--- src/rtl/sprite_pkg.sv ---
// Shared sprite attribute types, the scanner state encoding and the sprite enable rule.
package sprite_pkg;

  localparam int unsigned SPR_COORD_W = 8;
  // Edge coordinates carry one extra bit so that x+w and y+h never wrap.
  localparam int unsigned SPR_EDGE_W  = SPR_COORD_W + 1;

  // Field order matches the spr_data layout {x, y, w, h}.
  typedef struct packed {
    logic [SPR_COORD_W-1:0] x;
    logic [SPR_COORD_W-1:0] y;
    logic [SPR_COORD_W-1:0] w;
    logic [SPR_COORD_W-1:0] h;
  } sprite_attr_t;

  typedef enum logic [2:0] {
    ST_IDLE,
    ST_RD_A,
    ST_CAP_A,
    ST_RD_B,
    ST_CAP_B,
    ST_CHK,
    ST_EMIT,
    ST_DONE
  } scan_state_t;

  // A sprite with zero width or zero height is disabled.
  function automatic logic spr_enabled(sprite_attr_t s);
    return (s.w != '0) && (s.h != '0);
  endfunction

endpackage

--- src/rtl/rect_overlap.sv ---
// Combinational inclusive bounding-box overlap test between two sprites.
// Ports:
//   a, b : sprite attributes
//   hit  : both sprites enabled and their boxes overlap (touching edges count)
module rect_overlap
  import sprite_pkg::*;
(
  input  sprite_attr_t a,
  input  sprite_attr_t b,
  output logic         hit
);

  logic [SPR_EDGE_W-1:0] ax1, ay1, ax2, ay2;
  logic [SPR_EDGE_W-1:0] bx1, by1, bx2, by2;
  logic                  h_ov, v_ov;

  // Far edges in 9 bits, so a sprite near 255 extends past the 8-bit range.
  always_comb begin
    ax1  = SPR_EDGE_W'(a.x);
    ay1  = SPR_EDGE_W'(a.y);
    bx1  = SPR_EDGE_W'(b.x);
    by1  = SPR_EDGE_W'(b.y);
    ax2  = ax1 + SPR_EDGE_W'(a.w);
    ay2  = ay1 + SPR_EDGE_W'(a.h);
    bx2  = bx1 + SPR_EDGE_W'(b.w);
    by2  = by1 + SPR_EDGE_W'(b.h);
    h_ov = (ax1 <= bx2) && (bx1 <= ax2);
    v_ov = (ay1 <= by2) && (by1 <= ay2);
    hit  = h_ov && v_ov && spr_enabled(a) && spr_enabled(b);
  end

endmodule

--- src/rtl/collision_scanner.sv ---
// Sequential pairwise collision scanner over the sprite attribute table.
// Reads every pair (i<j) through a one-cycle-latency read port and streams
// colliding pairs out over valid/ready, in (i, j) lexicographic order.
// Ports:
//   clk, rst_n          : clock, async active-low reset
//   start               : begin a scan (accepted only when idle)
//   busy, done          : scan in progress / one-cycle end-of-scan pulse
//   spr_rd, spr_addr    : attribute read strobe and index
//   spr_data            : attribute data, valid the cycle after spr_rd
//   hit_valid/hit_ready : colliding pair handshake
//   hit_a, hit_b        : lower / higher index of the colliding pair
//   hit_count           : saturating count of hits emitted this scan
module collision_scanner
  import sprite_pkg::*;
#(
  parameter int unsigned N_SPRITES = 8,
  parameter int unsigned IDX_W     = $clog2(N_SPRITES),
  parameter int unsigned CNT_W     = 8
) (
  input  logic             clk,
  input  logic             rst_n,
  input  logic             start,
  output logic             busy,
  output logic             done,
  output logic             spr_rd,
  output logic [IDX_W-1:0] spr_addr,
  input  logic [31:0]      spr_data,
  output logic             hit_valid,
  input  logic             hit_ready,
  output logic [IDX_W-1:0] hit_a,
  output logic [IDX_W-1:0] hit_b,
  output logic [CNT_W-1:0] hit_count
);

  localparam logic [IDX_W-1:0] LAST_J = IDX_W'(N_SPRITES - 1);
  localparam logic [IDX_W-1:0] LAST_I = IDX_W'(N_SPRITES - 2);

  scan_state_t      state_q, state_d;
  logic [IDX_W-1:0] i_q, i_d, j_q, j_d;
  sprite_attr_t     a_q, a_d, b_q, b_d;
  logic [CNT_W-1:0] hit_count_q, hit_count_d;
  logic             busy_q, busy_d;
  logic             done_q, done_d;
  logic             spr_rd_q, spr_rd_d;
  logic [IDX_W-1:0] spr_addr_q, spr_addr_d;
  logic             hit_valid_q, hit_valid_d;
  logic [IDX_W-1:0] hit_a_q, hit_a_d, hit_b_q, hit_b_d;
  logic             pair_hit;
  logic             advance;

  rect_overlap u_overlap (
    .a   (a_q),
    .b   (b_q),
    .hit (pair_hit)
  );

  // Next-state, index and registered-output logic.
  always_comb begin
    state_d     = state_q;
    i_d         = i_q;
    j_d         = j_q;
    a_d         = a_q;
    b_d         = b_q;
    hit_count_d = hit_count_q;
    advance     = 1'b0;

    case (state_q)
      ST_IDLE: begin
        if (start) begin
          i_d         = '0;
          j_d         = IDX_W'(1);
          hit_count_d = '0;
          state_d     = ST_RD_A;
        end
      end
      ST_RD_A:  state_d = ST_CAP_A;
      ST_CAP_A: begin
        a_d     = sprite_attr_t'(spr_data);
        state_d = ST_RD_B;
      end
      ST_RD_B:  state_d = ST_CAP_B;
      ST_CAP_B: begin
        b_d     = sprite_attr_t'(spr_data);
        state_d = ST_CHK;
      end
      ST_CHK: begin
        if (pair_hit) state_d = ST_EMIT;
        else          advance = 1'b1;
      end
      ST_EMIT: begin
        if (hit_ready) begin
          advance = 1'b1;
          if (hit_count_q != '1) hit_count_d = hit_count_q + 1'b1;
        end
      end
      ST_DONE:  state_d = ST_IDLE;
      default:  state_d = ST_IDLE;
    endcase

    // Step to the next pair: next j, else reload A with the next i, else finish.
    if (advance) begin
      if (j_q < LAST_J) begin
        j_d     = j_q + 1'b1;
        state_d = ST_RD_B;
      end else if (i_q < LAST_I) begin
        i_d     = i_q + 1'b1;
        j_d     = i_q + IDX_W'(2);
        state_d = ST_RD_A;
      end else begin
        state_d = ST_DONE;
      end
    end

    busy_d      = (state_d != ST_IDLE);
    done_d      = (state_d == ST_DONE);
    hit_valid_d = (state_d == ST_EMIT);
    spr_rd_d    = (state_d == ST_RD_A) || (state_d == ST_RD_B);
    spr_addr_d  = spr_addr_q;
    if (state_d == ST_RD_A)      spr_addr_d = i_d;
    else if (state_d == ST_RD_B) spr_addr_d = j_d;
    hit_a_d = hit_a_q;
    hit_b_d = hit_b_q;
    if (state_d == ST_EMIT) begin
      hit_a_d = i_q;
      hit_b_d = j_q;
    end
  end

  // State and output registers.
  always_ff @(posedge clk or negedge rst_n) begin
    if (!rst_n) begin
      state_q     <= ST_IDLE;
      i_q         <= '0;
      j_q         <= '0;
      a_q         <= '0;
      b_q         <= '0;
      hit_count_q <= '0;
      busy_q      <= 1'b0;
      done_q      <= 1'b0;
      spr_rd_q    <= 1'b0;
      spr_addr_q  <= '0;
      hit_valid_q <= 1'b0;
      hit_a_q     <= '0;
      hit_b_q     <= '0;
    end else begin
      state_q     <= state_d;
      i_q         <= i_d;
      j_q         <= j_d;
      a_q         <= a_d;
      b_q         <= b_d;
      hit_count_q <= hit_count_d;
      busy_q      <= busy_d;
      done_q      <= done_d;
      spr_rd_q    <= spr_rd_d;
      spr_addr_q  <= spr_addr_d;
      hit_valid_q <= hit_valid_d;
      hit_a_q     <= hit_a_d;
      hit_b_q     <= hit_b_d;
    end
  end

  assign busy      = busy_q;
  assign done      = done_q;
  assign spr_rd    = spr_rd_q;
  assign spr_addr  = spr_addr_q;
  assign hit_valid = hit_valid_q;
  assign hit_a     = hit_a_q;
  assign hit_b     = hit_b_q;
  assign hit_count = hit_count_q;

endmodule

--- config.mk ---
export PLATFORM = ihp-sg13g2
export DESIGN_NAME = collision_scanner
export DESIGN_NICKNAME = d
export VERILOG_FILES = /design/src/rtl/sprite_pkg.sv /design/src/rtl/rect_overlap.sv /design/src/rtl/collision_scanner.sv
export SDC_FILE = /design/constraint.sdc
export NUM_CORES = 1
export LEC_CHECK = 0
export BUFFER_PORTS_ARGS = -buffer_cell sg13g2_buf_2
export CELL_PAD_IN_SITES_DETAIL_PLACEMENT = 0
export CELL_PAD_IN_SITES_GLOBAL_PLACEMENT = 1
export CORE_ASPECT_RATIO = 1.75
export CORE_MARGIN = 20
export CORE_UTILIZATION = 52
export DETAILED_ROUTE_END_ITERATION = 7
export PLACE_DENSITY = 0.95
export SLEW_MARGIN = 10
export SYNTH_ARGS = -nofsm -noshare
export SYNTH_HDL_FRONTEND = slang
export SYNTH_SLANG_ARGS = --single-unit
--- constraint.sdc ---
create_clock -name clk -period 4.3 [get_ports clk]
set_clock_uncertainty 0.2 [all_clocks]
set_input_delay 0.86 -clock clk [delete_from_list [all_inputs] [get_ports clk]]
set_output_delay 0.86 -clock clk [all_outputs]
set_load 0.02 [all_outputs]
**Word-level counts from Yosys, hierarchy flattened**

Cells that the tools add are included.

- Bits in latches: 0
- Bits in writable memories: 0
- Word-level logic and storage cells: 90
- Memories kept: 0
- Output and inout bits: 21
- Register bits after elaboration: 94
- ROM bits: 0

- Muxes and demuxes: 25
- Reductions and logical operators: 17
- Shift operators: 0
- $add $sub $neg: 8
- Eq/ne operators: 15
- Divide/modulo/power cells: 0
- Bitwise gates (word level): 0
- Magnitude comparators: 6
- Multiply operators: 0

Operators by type and width:

| kind | number |
|---|---|
| 3-bit two-way mux | 17 |
| 8-bit by 8-bit adder with 9-bit output | 4 |
| 8-bit by 9-bit <= comparator with 1-bit output | 4 |
| 8-bit nonzero test | 4 |
| 8-bit two-way mux | 3 |
| 3-bit case mux with 7 select lines | 1 |
| 3-bit == test (second input constant) | 6 |
| 8-bit case mux with 2 select lines | 1 |
| 3-bit by 2-bit == test with 1-bit output (second input constant) | 3 |
| 8-bit by 1-bit adder with 8-bit output (second input constant) | 1 |
| 8-bit != test (second input constant) | 1 |
| 1-bit logical AND | 7 |
| 3-bit by 1-bit adder with 3-bit output (second input constant) | 2 |
| 3-bit by 1-bit == test with 1-bit output (second input constant) | 2 |
| 3-bit less-than comparator (second input constant) | 2 |
| 2-bit != test (second input constant) | 3 |
| 4-bit AND reduction | 1 |
| 2-bit nonzero test | 2 |
| 3-bit by 2-bit adder with 3-bit output (second input constant) | 1 |
| 3-bit zero test | 1 |
| 3-bit nonzero test | 1 |
| 1-bit two-way mux | 2 |
| 1-bit case mux with 2 select lines | 1 |
| 1-bit logical OR | 1 |

**Longest topological paths before layout**

Gate-level depths: netlist (run 1).

- Word-level depth: 12
- Depth in mapped cells: 18
- Gate-level depth less buffers: 14

**Cells and area by module**

A second synthesis (run 1) with hierarchy kept.

- Cells, all modules: 651
- Area, all modules: 10537.4 um^2

Modules (own cells, without submodules):

| module | area each (um^2) | seq. area each (um^2) | cells an instance | instances |
|---|---|---|---|---|
| collision_scanner | 7170.3 | 4604.9 | 300 | 1 |
| rect_overlap | 3367.0 | 0.0 | 351 | 1 |

**Worst setup path after synthesis (run 1)**

OpenSTA, ideal clock, no wires.

- Path type: input port to flip-flop
- Start: input hit_ready
- End: register spr_addr_q[2] (netlist: spr_addr[2])
- Path buffers: 2
- Arrival time: 2.208 ns
- Slack: 1.770 ns
- Stages on the path: 14
- Data required time: 3.978 ns
- Path through: inv_1 -> nor2_1 -> a21oi_1 -> nand3_1 -> a21oi_1 -> nand2_1 -> or4_1 -> or4_1 -> a221oi_1 -> buf_2 -> buf_8 -> o21ai_1 -> mux2_1 -> mux2_1

- Cells in the longest elaborated chain, start to end: 5
- Elaborated cells on any way between the ends: 10
- Classes of those cells: 2 x eq/ne; 7 x mux; 1 x reduce/logical

RTL lines:

| what | line | text |
|---|---|---|
| from (decl) | collision_scanner.sv:29 | `input logic hit_ready,` |
| 1-bit two-way mux * | collision_scanner.sv:91 | `if (hit_ready) begin` |
| 1-bit case mux with 2 select lines * | collision_scanner.sv:67 | `case (state_q)` |
| 3-bit two-way mux | collision_scanner.sv:101 | `if (advance) begin` |
| 3-bit by 1-bit == test with 1-bit output, or another cell as far along | collision_scanner.sv:119 | `if (state_d == ST_RD_A) spr_addr_d = i_d;` |
| 3-bit two-way mux or 2-bit nonzero test (tied branches) | -- |  |
| to (signal assigned) | collision_scanner.sv:155 | `spr_addr_q <= spr_addr_d;` |
| to (decl) | collision_scanner.sv:45 | `logic [IDX_W-1:0] spr_addr_q, spr_addr_d;` |

Mark *: on every way between the ends. The rest lies on a longest branch, timed or not. The select of a mux whose other input is x is not followed.
A chain may end at the register's enable or synchronous reset.

**Worst setup path after layout (run 1)**

- Start: register a_q[1] in the netlist's numbering
- End: register hit_a_q[2] (netlist: hit_a[2])

- Cells in the longest elaborated chain, start to end: 10
- Elaborated cells on any way between the ends: 14
- Classes of those cells: 1 x add/sub; 1 x order compare; 1 x eq/ne; 5 x mux; 6 x reduce/logical

RTL lines:

| what | line | text |
|---|---|---|
| from (decl) | collision_scanner.sv:40 | `sprite_attr_t a_q, a_d, b_q, b_d;` |
| from (signal assigned) | collision_scanner.sv:135 | `a_q <= '0;` |
| from (signal assigned) | collision_scanner.sv:149 | `a_q <= a_d;` |
| 8-bit by 8-bit adder with 9-bit output | rect_overlap.sv:24 | `ay2 = ay1 + SPR_EDGE_W'(a.h);` |
| 8-bit by 9-bit <= comparator with 1-bit output | rect_overlap.sv:28 | `v_ov = (ay1 <= by2) && (by1 <= ay2);` |
| 1-bit logical AND | rect_overlap.sv:28 |  |
| 1-bit logical AND | rect_overlap.sv:29 | `hit = h_ov && v_ov && spr_enabled(a) && spr_enabled(b);` |
| 1-bit logical AND * (2 in series) | rect_overlap.sv:29 |  |
| 3-bit two-way mux or 1-bit two-way mux (tied branches) | collision_scanner.sv:87 | `if (pair_hit) state_d = ST_EMIT;` |
| 3-bit case mux with 7 select lines or 1-bit case mux with 2 select lines (tied branches) | collision_scanner.sv:67 |  |
| 3-bit two-way mux * | collision_scanner.sv:101 |  |
| 3-bit == test * | collision_scanner.sv:123 | `if (state_d == ST_EMIT) begin` |
| to (signal assigned) | collision_scanner.sv:157 | `hit_a_q <= hit_a_d;` |
| to (decl) | collision_scanner.sv:47 | `logic [IDX_W-1:0] hit_a_q, hit_a_d, hit_b_q, hit_b_d;` |

Mark *: on every way between the ends. The rest lies on a longest branch, timed or not.

==> impl.org, run 1 <==
** Die
- Height of the chip :: 237 um
- Tap cell count :: 0
- Placement Rows :: 51
- Area of the die :: 36200 um2
- After floorplanning, the core was sized to cover 21700 um2.
- Top-level port count :: 57
- Die width :: 153 um
- The initial utilization of the core area, before any placement, comes to 0.534.

** STA
- The worst path needs 3220 ps of the cycle, external delays included.
- The number of max-fanout violations in the final report was 1.
- The number of hold violations in the final report came to 0.
- For the final routed database, the setup TNS stands at 0 ps.
- RSZ-0062 raised after global routing :: false
- Slew at the pin with the worst max-slew slack :: 685 ps
- Max Fclk :: 311 MHz
- The number of pins with negative max-slew slack in the final report is 0.
- Dividing the final minimum period by the clock period gives 0.749.
- Worst rel slew slack :: 0.727
- Final setup vio count :: 0
- Final hold analysis gives a worst-case slack of 83.2 ps.

** Run
- Max-Cap Viols :: 0

** Clock network
- After clock tree synthesis, the clock-pin slew on the worst setup and hold paths is 30 ps.
- TritonCTS built the clock tree.
- Counting every sink on the clock net gives 94.
- For the worst-skew pair, the clock arrives at the later sink with an insertion delay of 300 ps.
- Maximum buffer depth of the clock tree :: 2
- Hold repair after CTS inserted 0 buffers.
- Clock tree synthesis inserted a total of 17 buffers.
- The H-tree was split into 4 levels.
- Clock tree root driver cell :: buf_8
- Once the clock tree was built, the resizer swapped 0 gates to a different size.
- After clock tree synthesis, the setup repair step added 0 buffers.

** Critical path
- The signal on the critical path passes through or2_1, a221oi_1, nor2_1, a221oi_1, a221oi_1, nor4_1, o21ai_1, o21ai_1, a22oi_1, a221oi_1, nand3_1, buf_1, mux2_1.
- The critical path starts at a_q[1].
- Arrival time reported for the critical path endpoint :: 3210 ps
- STA classifies the critical path endpoint as a flip-flop.
- The worst register-to-register path begins at a_q[1].
- By startpoint and endpoint, the worst setup path is classified as reg2reg.
- Delay of the slowest critical-path stage :: 390 ps
- Most used cell along the critical path :: a221oi_1
- STA puts the critical path data required time at 4290 ps.
- Category of the worst setup path launch point :: flip-flop
- The largest individual stage delay along the critical path comes from the cell a221oi_1.
- In this run the register-to-register setup slack is 1080 ps.
- Critical path peak fanout :: 8
- Capture point of the worst path :: hit_a[2]
- Worst reg2reg path endpoint :: hit_a[2]
- Measured in cells, the most critical reg-to-reg path has a length of 13.

** Yosys
- In this run, synthesis produced a sequential element count of 94.
- For this run, the number of Yosys warnings is 1.
- In this run the cell area of the synthesized design comes to 11600 um2.
- Among all flip-flop cells after synthesis, the most frequent one is dfrbpq_1.
- Synthesis produced a netlist with a net count of 809.
- Area leader, netlist :: dfrbpq_1
- In this run the mean area of a mapped cell was 14.9 um2.
- Netlist cell types :: 30
- Sorting the synthesized cells by area gives the leading types as dfrbpq_1, mux2_1, o21ai_1.
- List of most frequent post-synthesis cells :: dfrbpq_1, nand2_1, nor2_1
- Portion of the post-synthesis area used by sequential elements :: 0.399
- Share of the synthesized area in the top cell type :: 0.399
- Gate count of the mapped netlist :: 773
- By instance count, the leading cell after synthesis is dfrbpq_1.

** Drt
- ANT nets after route :: 0
- Dividing the detail-routed via count by the number of cells gives 6.96.
- The detailed router placed 5701 vias in this run.
- Total DRC errors in the routed layout :: 0
- Wire length reported by the detailed router :: 22400 um
- Dividing the detail-routed wire length by the instance count gives 27.4 um.
- The pre-antenna-repair detailed-routing pass consisted of 7 iterations.
- Detailed Route Iter0 Violations :: 458

** Placed design
- Once detailed placement completed, the half-perimeter wirelength came to 17900 um.
- Number of I/O port buffers :: 56
- Summing all placed instances gives a cell area of 11700 um2.
- Final weighted congestion in routability-driven placement :: 0.524

** Global route
- Global route overflow :: 0
- GR peak layer :: Metal2
- For this run, global-route usage on Metal4 was measured as 0.00605.
- Global-route wire length before repair :: 35200 um
- The via count of the first global-routing pass was 5454.
- Entering global routing, the biggest net connects 17 pins.
- Overall fraction of global-route tracks in use :: 0.0851
- Number of antenna violations at the first check in global routing :: 0
- In the global route stage, Metal2 resource usage came out at 0.244.
- In the global route stage, Metal3 resource usage came out at 0.110.

** Status
- The checks that failed: max-fanout violations.
- The run finished, with violations left.

** Layout
- Final std cell area, no fill :: 12500 um2
- Number of fill cells in the layout :: 1176
- At the end of the flow the core is filled with cells to 0.577.
- Share of post-route cells with drive strength above 1 :: 0.0904
- The number of antenna diodes in the final layout is 0.
- Area growth from synthesis to layout :: 8.17%
- Final #Nets :: 855

** Min path
- Hold Crit Class :: reg2reg
-- worst min-delay path by stage --
stage                to      from  slack (ps)  cells after the start
2_1_floorplan    j_q[0]    j_q[0]         100                      1
3_3_place_gp   hit_b[0]  hit_b[0]          80                      2
3_5_place_dp   hit_b[0]  hit_b[0]          80                      2
4_1_cts        hit_b[0]  hit_b[0]          90                      2
5_1_grt        hit_b[0]  hit_b[0]         110                      2
6_report       hit_b[0]  hit_b[0]          80                      2
-- registers in the layout, summed over array words and instances (netlist names) --
signal     cells
b_q           32
state_q        3
busy           1
a_q           32
hit_valid      1
i_q            3
hit_count      8
spr_rd         1
hit_b          3
hit_a          3
spr_addr       3
j_q            3
done           1
-- kinds of logic after synthesis --
family	count (synthesis)	synth area share
AOI/OAI and AO/OA	162	0.143
xor gates and xnor gates	44	0.0553
buffers and inverters	106	0.0705
DFF	94	0.399
muxes	62	0.0974
and+or+nand+nor	305	0.235
-- stage by stage --
stage | std cells | worst slack, ps
after floorplan | 773 | 1770
after global placement | 800 | 1190
after detailed placement | 800 | 1100
after CTS | 819 | 1100
after global routing | 819 | 736
final | 819 | 1080
-- area by class of cell --
cell class | count | area (um2) | area share
Clock buffer | 17 | 749 | 0.0600
Clock inverter | 2 | 10.9 | 0.000871
Inverter | 38 | 207 | 0.0166
Multi-Input combinational cell | 573 | 6130 | 0.491
Sequential cell | 94 | 4600 | 0.368
Timing Repair Buffer | 95 | 791 | 0.0633
-- layer usage --
layer / up-vias / wire length (um) / share of wire
Metal3: 238 / 8400 / 0.38
Metal4: 0 / 1460 / 0.065
Metal2: 2603 / 12500 / 0.56
Metal5: - / 0 / 0
Metal1: 2860 / - / -
-- placed cells by master, fill, tap and decap left out, drive strengths merged --
master,n
a21o,10
a21oi,47
a221oi,23
a22oi,15
and2,18
and3,11
and4,2
buf,112
dfrbpq,94
inv,40
mux2,62
nand2,71
nand2b,10
nand3,26
nand3b,6
nand4,11
nor2,68
nor2b,11
nor3,24
nor4,18
o21ai,67
or2,14
or3,11
or4,4
xnor2,30
xor2,14
-- worst max-delay path: cells and delay by family (launching register included) --
| family | cells | cell delay (ps) |
|---|---|---|
| AOI/OAI and AO/OA | 7 | 1450 |
| and+or+nand+nor | 4 | 860 |
| DFF | 1 | 260 |
| buffers and inverters | 1 | 190 |
| muxes | 1 | 150 |
Power of run 1 is left out: the tool's default activity adds up to more than one toggle a clock period on the data nets, which glitch-free logic cannot reach.
==> run 2, diff against run 1 <==
--- a/config.mk
+++ b/config.mk
@@ -10,9 +10,9 @@
 export CELL_PAD_IN_SITES_GLOBAL_PLACEMENT = 1
 export CORE_ASPECT_RATIO = 1.75
 export CORE_MARGIN = 20
-export CORE_UTILIZATION = 52
+export CORE_UTILIZATION = 48
 export DETAILED_ROUTE_END_ITERATION = 7
-export PLACE_DENSITY = 0.95
+export PLACE_DENSITY = 0.93
 export SLEW_MARGIN = 10
 export SYNTH_ARGS = -nofsm -noshare
 export SYNTH_HDL_FRONTEND = slang
==> constraint.sdc (replaced) <==
create_clock -name clk -period 3.12 [get_ports clk]
set_clock_uncertainty 0.2 [all_clocks]
set_input_delay 0.624 -clock clk [delete_from_list [all_inputs] [get_ports clk]]
set_output_delay 0.624 -clock clk [all_outputs]
set_load 0.02 [all_outputs]
==> impl.org, run 2 (synthesis gave the netlist of run 1 again) <==
** Status
- Outcome :: finished with violations
- Violated checks :: max-fanout violations

** Critical path
- Setup CP Type :: reg2reg
- The critical path data required time is 3080 ps (-1210 ps).
- Category of the worst setup path launch point :: flip-flop
- Critical path peak fanout :: 8 (unchanged)
- The arrival time of the worst setup path was 2940 ps (-270 ps).
- Sort of element at the end of the critical path :: flip-flop

** Layout
- Leaving out fill and tap cells, the most frequent cell in the layout is dfrbpq_1.
- Diodes inserted :: 0 (unchanged)
- Number of fill cells in the layout :: 1343 (+14%)
- Area growth from synthesis to layout :: 9.33%
- Final #Nets :: 872 (+2.0%)
- Highest-count cells in the layout ignoring fill and taps :: dfrbpq_1, nand2_1, nor2_1, o21ai_1, mux2_1
- The cell area after layout is 12600 um2 (+1.1%).
- The proportion of layout cells with a drive suffix above 1 was 0.0933 (+0.00295).

** Die
- Placement Rows :: 53 (+3.9%)
- Area of the die :: 38600 um2 (+6.5%)
- The I/O pin count is 57 (unchanged).
- Die width :: 157 um (+3.0%)
- Tap cell count :: 0 (unchanged)
- Placeable core area :: 23500 um2 (+8.4%)
- Height of the chip :: 245 um (+3.4%)
- Initial core utilization :: 0.492 (-0.0412)

** Placed design
- DP Wirelength :: 17600 um (-2.1%)
- The standard cell area after detailed placement was 11800 um2 (+0.90%).
- Number of I/O port buffers :: 56 (unchanged)
- The final weighted congestion in routability-driven placement is 0.499 (-4.8%).

** STA
- Count of final hold-check violations :: 0 (unchanged)
- Slew at the pin with the worst max-slew slack :: 332 ps (-353 ps)
- Minimum clock period after layout :: 2970 ps (-245 ps)
- The final worst hold slack is 81.5 ps (-1.71 ps).
- Final setup vio count :: 0 (unchanged)
- Worst rel slew slack :: 0.868 (+0.141)
- Period utilisation layout :: 0.953 (+0.205)
- The total negative slack came to 0 ps (unchanged).
- The number of max-fanout violations in the final report was 1 (unchanged).
- Max Fclk :: 336 MHz (+8.2%)
- The number of pins with negative max-slew slack in the final report came to 0 (unchanged).

** Drt
- Total iterations of the first detailed-routing run :: 5 (-2)
- Total DRC errors in the routed layout :: 0 (unchanged)
- The routed wire length is 22000 um (-1.7%).
- The detail-routed via count per cell was 6.65 (-4.5%).
- Routed WL per cell :: 26.3 um (-3.7%)
- The remaining antenna violation count after routing is 0 (unchanged).
- Vias :: 5558 (-2.5%)
- The violation count after the first detailed-routing iteration was 392 (-14%).

** Clock network
- The clock edge transition at the registers on the reported setup and hold paths came to 30 ps (about the same).
- Maximum buffer depth of the clock tree :: 2 (unchanged)
- Clock tree root driver cell :: buf_8
- The clock latency reported for the late side of the worst-skew pair came to 300 ps (about the same).
- The number of buffers created by CTS came to 17 (unchanged).
- Clock tree from TritonCTS :: done
- The H-tree level count is 4 (unchanged).
- Number of sinks handled by clock tree synthesis :: 94 (unchanged)
- Hold buffers post-CTS :: 0 (unchanged)

** Global route
- Global-route wire length before repair :: 34800 um (-1.3%)
- The residual overflow from global routing is 0 (unchanged).
- The total track usage is 0.0784 (-0.00671).
- Via count of the first global-routing pass :: 5389 (-1.2%)
- Pin count of the biggest net entering global routing :: 17 (unchanged)
- The initial antenna violation count was 0 (unchanged).

** Run
- The reported max-cap violation count was 0 (unchanged).

** Min path
- The path class of the tightest hold or removal check is reg2reg.
==> run 2: changes by cell type in the layout (fill, tap and decap cells not counted), sizes merged <==
cell  change
buf      +17
==> run 2: critical path, stage by stage, from the launching register on <==
cell and delay (ps):
dfrbpq_1 270, a22oi_1 130, or3_1 210, a221oi_1 240, a221oi_1 100, nor3_1 150
or4_1 140, nor4_1 60, or4_1 210, or4_1 260, a221oi_1 180, buf_2 130
nand3_1 150, buf_1 160, buf_1 140, o21ai_1 110
==> run 2: area by class of cell <==
cell class | count | area [um2] | share of cell area
timing repair buffer | 112 | 920 | 0.0728
clock buffer | 17 | 749 | 0.0593
clock inverter | 2 | 10.9 | 0.000862
sequential | 94 | 4600 | 0.365
inverter | 38 | 207 | 0.0164
multi-input combinational | 573 | 6140 | 0.486
==> run 2: final timing paths <==
check / startpoint / endpoint / slack [ps] / depth (start not counted)
worst max-delay path: b_q[16] / hit_b[2] / 150 / 15
worst min-delay path: hit_b[0] / hit_b[0] / 80 / 2
worst max register to register: b_q[16] / hit_b[2] / 150 / 15
worst min register to register: hit_b[0] / hit_b[0] / 80 / 2
max in group asynchronous: rst_n / hit_count[4] / 1660 / 4
min in group asynchronous: rst_n / a_q[7] / 360 / 1
==> run 2: what timing repair did <==
action | 4_1_cts | 5_1_grt
setup endpoints to repair | 0 | 9
setup buffers | 0 | 3
hold endpoints to repair | 0 | 0
resized for setup | 0 | 1
==> run 2: routing by layer <==
layer,up-vias,routed length (um),track usage,share of wire
Metal1,2889,-,-,-
Metal4,0,1170,0.00480,0.053
Metal3,180,8450,0.107,0.38
Metal5,-,0,0,0
Metal2,2489,12400,0.212,0.56
==> run 2: per-stage QoR <==
step | setup WS, ps | utilization | std cells
after floorplan | 650 | - | 773
after global placement | 198 | 0.505 | 814
after detailed placement | 106 | 0.505 | 814
after CTS | 98.2 | 0.537 | 833
after global routing | -15.5 | 0.538 | 836
final | 146 | 0.538 | 836
Power of run 2 is left out for the same reason.
==> run 3, diff against run 2 <==
--- a/config.mk
+++ b/config.mk
@@ -6,13 +6,12 @@
 export NUM_CORES = 1
 export LEC_CHECK = 0
 export BUFFER_PORTS_ARGS = -buffer_cell sg13g2_buf_2
-export CELL_PAD_IN_SITES_DETAIL_PLACEMENT = 0
-export CELL_PAD_IN_SITES_GLOBAL_PLACEMENT = 1
 export CORE_ASPECT_RATIO = 1.75
 export CORE_MARGIN = 20
-export CORE_UTILIZATION = 48
+export CORE_UTILIZATION = 60
+export CTS_BUF_LIST = sg13g2_buf_8
 export DETAILED_ROUTE_END_ITERATION = 7
-export PLACE_DENSITY = 0.93
+export PLACE_DENSITY = 0.92
 export SLEW_MARGIN = 10
 export SYNTH_ARGS = -nofsm -noshare
 export SYNTH_HDL_FRONTEND = slang
==> impl.org, run 3 (synthesis gave the netlist of run 1 again) <==
** Clock network
- Maximum buffer depth of the clock tree :: 2 (unchanged)
- The TritonCTS sink count is 94 (unchanged).
- Number of clock buffers inserted by TritonCTS :: 17 (unchanged)
- The clock latency reported for the late side of the worst-skew pair came to 230 ps (-70 ps).
- In this run the clock root is driven by a buf_8.
- Clock slew at the register clock pins of the worst setup and hold paths :: 30 ps (about the same)
- TritonCTS built the clock tree.
- CTS H-Tree Depth :: 4 (unchanged)

** Status
- The flow ran to the end, but the final reports show violations.
- Violated checks :: max-fanout violations

** Drt
- Average vias per placed instance :: 7.04 (+5.9%)
- The via total after detailed routing is 5887 (+5.9%).
- Total iterations of the first detailed-routing run :: 5 (unchanged)
- Routed wire length on Metal4 :: 2380 um (+100%)
- The routed length on Metal3 is 8420 um (-0.37%).
- The violation count after the first detailed-routing iteration is 461 (+18%).
- ANT nets after route :: 0 (unchanged)
- The Metal2 layer wirelength in the final routing is 11800 um (-5.2%).
- The routed wire length is 22600 um (+2.6%).
- Total DRC errors in the routed layout :: 0 (unchanged)
- Routed WL per cell :: 27.0 um (+2.6%)

** Critical path
- Critical path peak fanout :: 8 (unchanged)
- The critical path data required time is 3030 ps (-50 ps).
- The arrival time of the worst setup path came to 2820 ps (-120 ps).
- Most used cell along the critical path :: a221oi_1
- CP cell instances :: or2_1, a221oi_1, nor2_2, a221oi_1, a221oi_1, nor4_1, o21ai_1, o21ai_1, a22oi_1, a221oi_1, buf_2, buf_1, o21ai_1, mux2_1, mux2_1
- Sort of element at the end of the critical path :: flip-flop
- The worst stage delay on the critical path came to 300 ps (+30 ps).
- Setup CP Type :: reg2reg
- STA classifies the critical path startpoint as a flip-flop.
- Cell with the largest stage delay on the worst path :: a221oi_1

** Die
- Placeable core area :: 18600 um2 (-21%)
- Top-level port count :: 57 (unchanged)
- Die width :: 145 um (-7.9%)
- The full die area was 32400 um2 (-16%).
- The y dimension of the die came to 224 um (-8.8%).
- Initial core utilization :: 0.622 (+0.129)
- The number of tap cells inserted came to 0 (unchanged).
- The standard-cell row count was 47 (-11%).

** Global route
- Global route overflow :: 0 (unchanged)
- The via count of the first global-routing pass was 5338 (-0.95%).
- Overall fraction of global-route tracks in use :: 0.0940 (+0.0156)
- Number of antenna violations at the first check in global routing :: 0 (unchanged)
- The global-route wire length before repair is 35200 um (+1.3%).
- Pin count of the biggest net entering global routing :: 17 (unchanged)

** Placed design
- The final weighted congestion in routability-driven placement is 0.551 (+10%).
- The placed wire-length estimate came to 17700 um (+1.0%).
- The worst setup timing slack at the placement stage came to 62.8 ps (-43.0 ps).
- Number of I/O port buffers :: 56 (unchanged)
- The standard cell area after detailed placement was 11800 um2 (-0.31%).

** Layout
- Share of post-route cells with drive strength above 1 :: 0.0981 (+0.00478)
- Leaving out fill and tap cells, the most frequent cell in the layout is dfrbpq_1.
- The total area of sequential cells is 4610 um2 (about the same).
- The library cells used most frequently in the layout, excluding fill and tap cells, are dfrbpq_1, nand2_1, o21ai_1, nor2_1, mux2_1.
- The final layout net count was 872 (unchanged).
- Number of fill cells in the layout :: 920 (-31%)
- Fraction of the core area covered by cells at the end of the flow :: 0.662 (+0.123)
- The cell area after layout came to 12300 um2 (-2.6%).
- From synthesis to final layout, the design area changed by 6.49%.
- Area of combinational cells with multiple inputs :: 6150 um2 (+0.15%)
- The number of inserted diodes was 0 (unchanged).

** STA
- Post-Route Setup TNS :: 0 ps (unchanged)
- The share of the cycle needed by the critical path after routing was 0.931 (-0.0219).
- Final setup vio count :: 0 (unchanged)
- The number of max-fanout violations in the final report came to 1 (unchanged).
- The number of hold violations in the final report came to 0 (unchanged).
- The number of pins with negative max-slew slack in the final report came to 0 (unchanged).
- Worst rel slew slack :: 0.875 (+0.00754)
- Setup repair after global routing could not meet its margin everywhere.
- The final worst setup slack came to 214 ps (+68.4 ps).
- Minimum clock period after layout :: 2910 ps (-68.4 ps)
- The maximum clock rate is 344 MHz (+2.4%).
- The transition time at the pin with the least slew margin is 313 ps (-18.9 ps).

** Run
- The reported max-cap violation count is 0 (unchanged).

** Min path
- The path class of the tightest hold or removal check is reg2reg.
[run 3: final cells by class]
class,count,area share
Clock buffer,17,0.0326
Timing Repair Buffer,112,0.0755
Clock inverter,2,0.000885
Inverter,38,0.0168
Sequential cell,94,0.374
Multi-Input combinational cell,573,0.500
[run 3: per-layer routing]
metal,track usage,part of all wire,up-vias
Metal1,-,-,2900
Metal2,0.272,0.52,2612
Metal3,0.117,0.37,371
Metal4,0.00663,0.11,4
Metal5,0,0.0016,-
[run 3: critical path: cells and delay by family (launching register included)]
kind	cells	cell delay, ps
multiplexers	2	250
flip-flops	1	250
AND/OR/NAND/NOR	3	470
AO/OA/AOI/OAI	8	1360
buffers and inverters	2	280
[run 3: path summary, 6_finish.rpt]
| kind | from | endpoint | slack [ps] | depth (start not counted) |
|---|---|---|---|---|
| setup / recovery | a_q[17] | spr_addr[2] | 210 | 15 |
| hold / removal | hit_b[2] | hit_b[2] | 80 | 2 |
| setup reg to reg | a_q[17] | spr_addr[2] | 210 | 15 |
| hold reg to reg | hit_b[2] | hit_b[2] | 80 | 2 |
| max in group asynchronous | rst_n | b_q[29] | 1570 | 4 |
| min in group asynchronous | rst_n | hit_b[2] | 420 | 1 |
[run 3: through the flow]
stage                     std cells  hold WS [ps]
after global routing            836           105
after global placement          809          71.7
after detailed placement        809          78.8
after floorplan                 773           100
final                           836          82.6
after CTS                       828          87.5
[run 3: repair_timing]
item | CTS | global route
hold buffers | 0 | 0
endpoints found under the setup margin | 0 | 14
gates resized for setup | 0 | 4
setup buffers | 0 | 8
Power of run 3 is left out for the same reason.
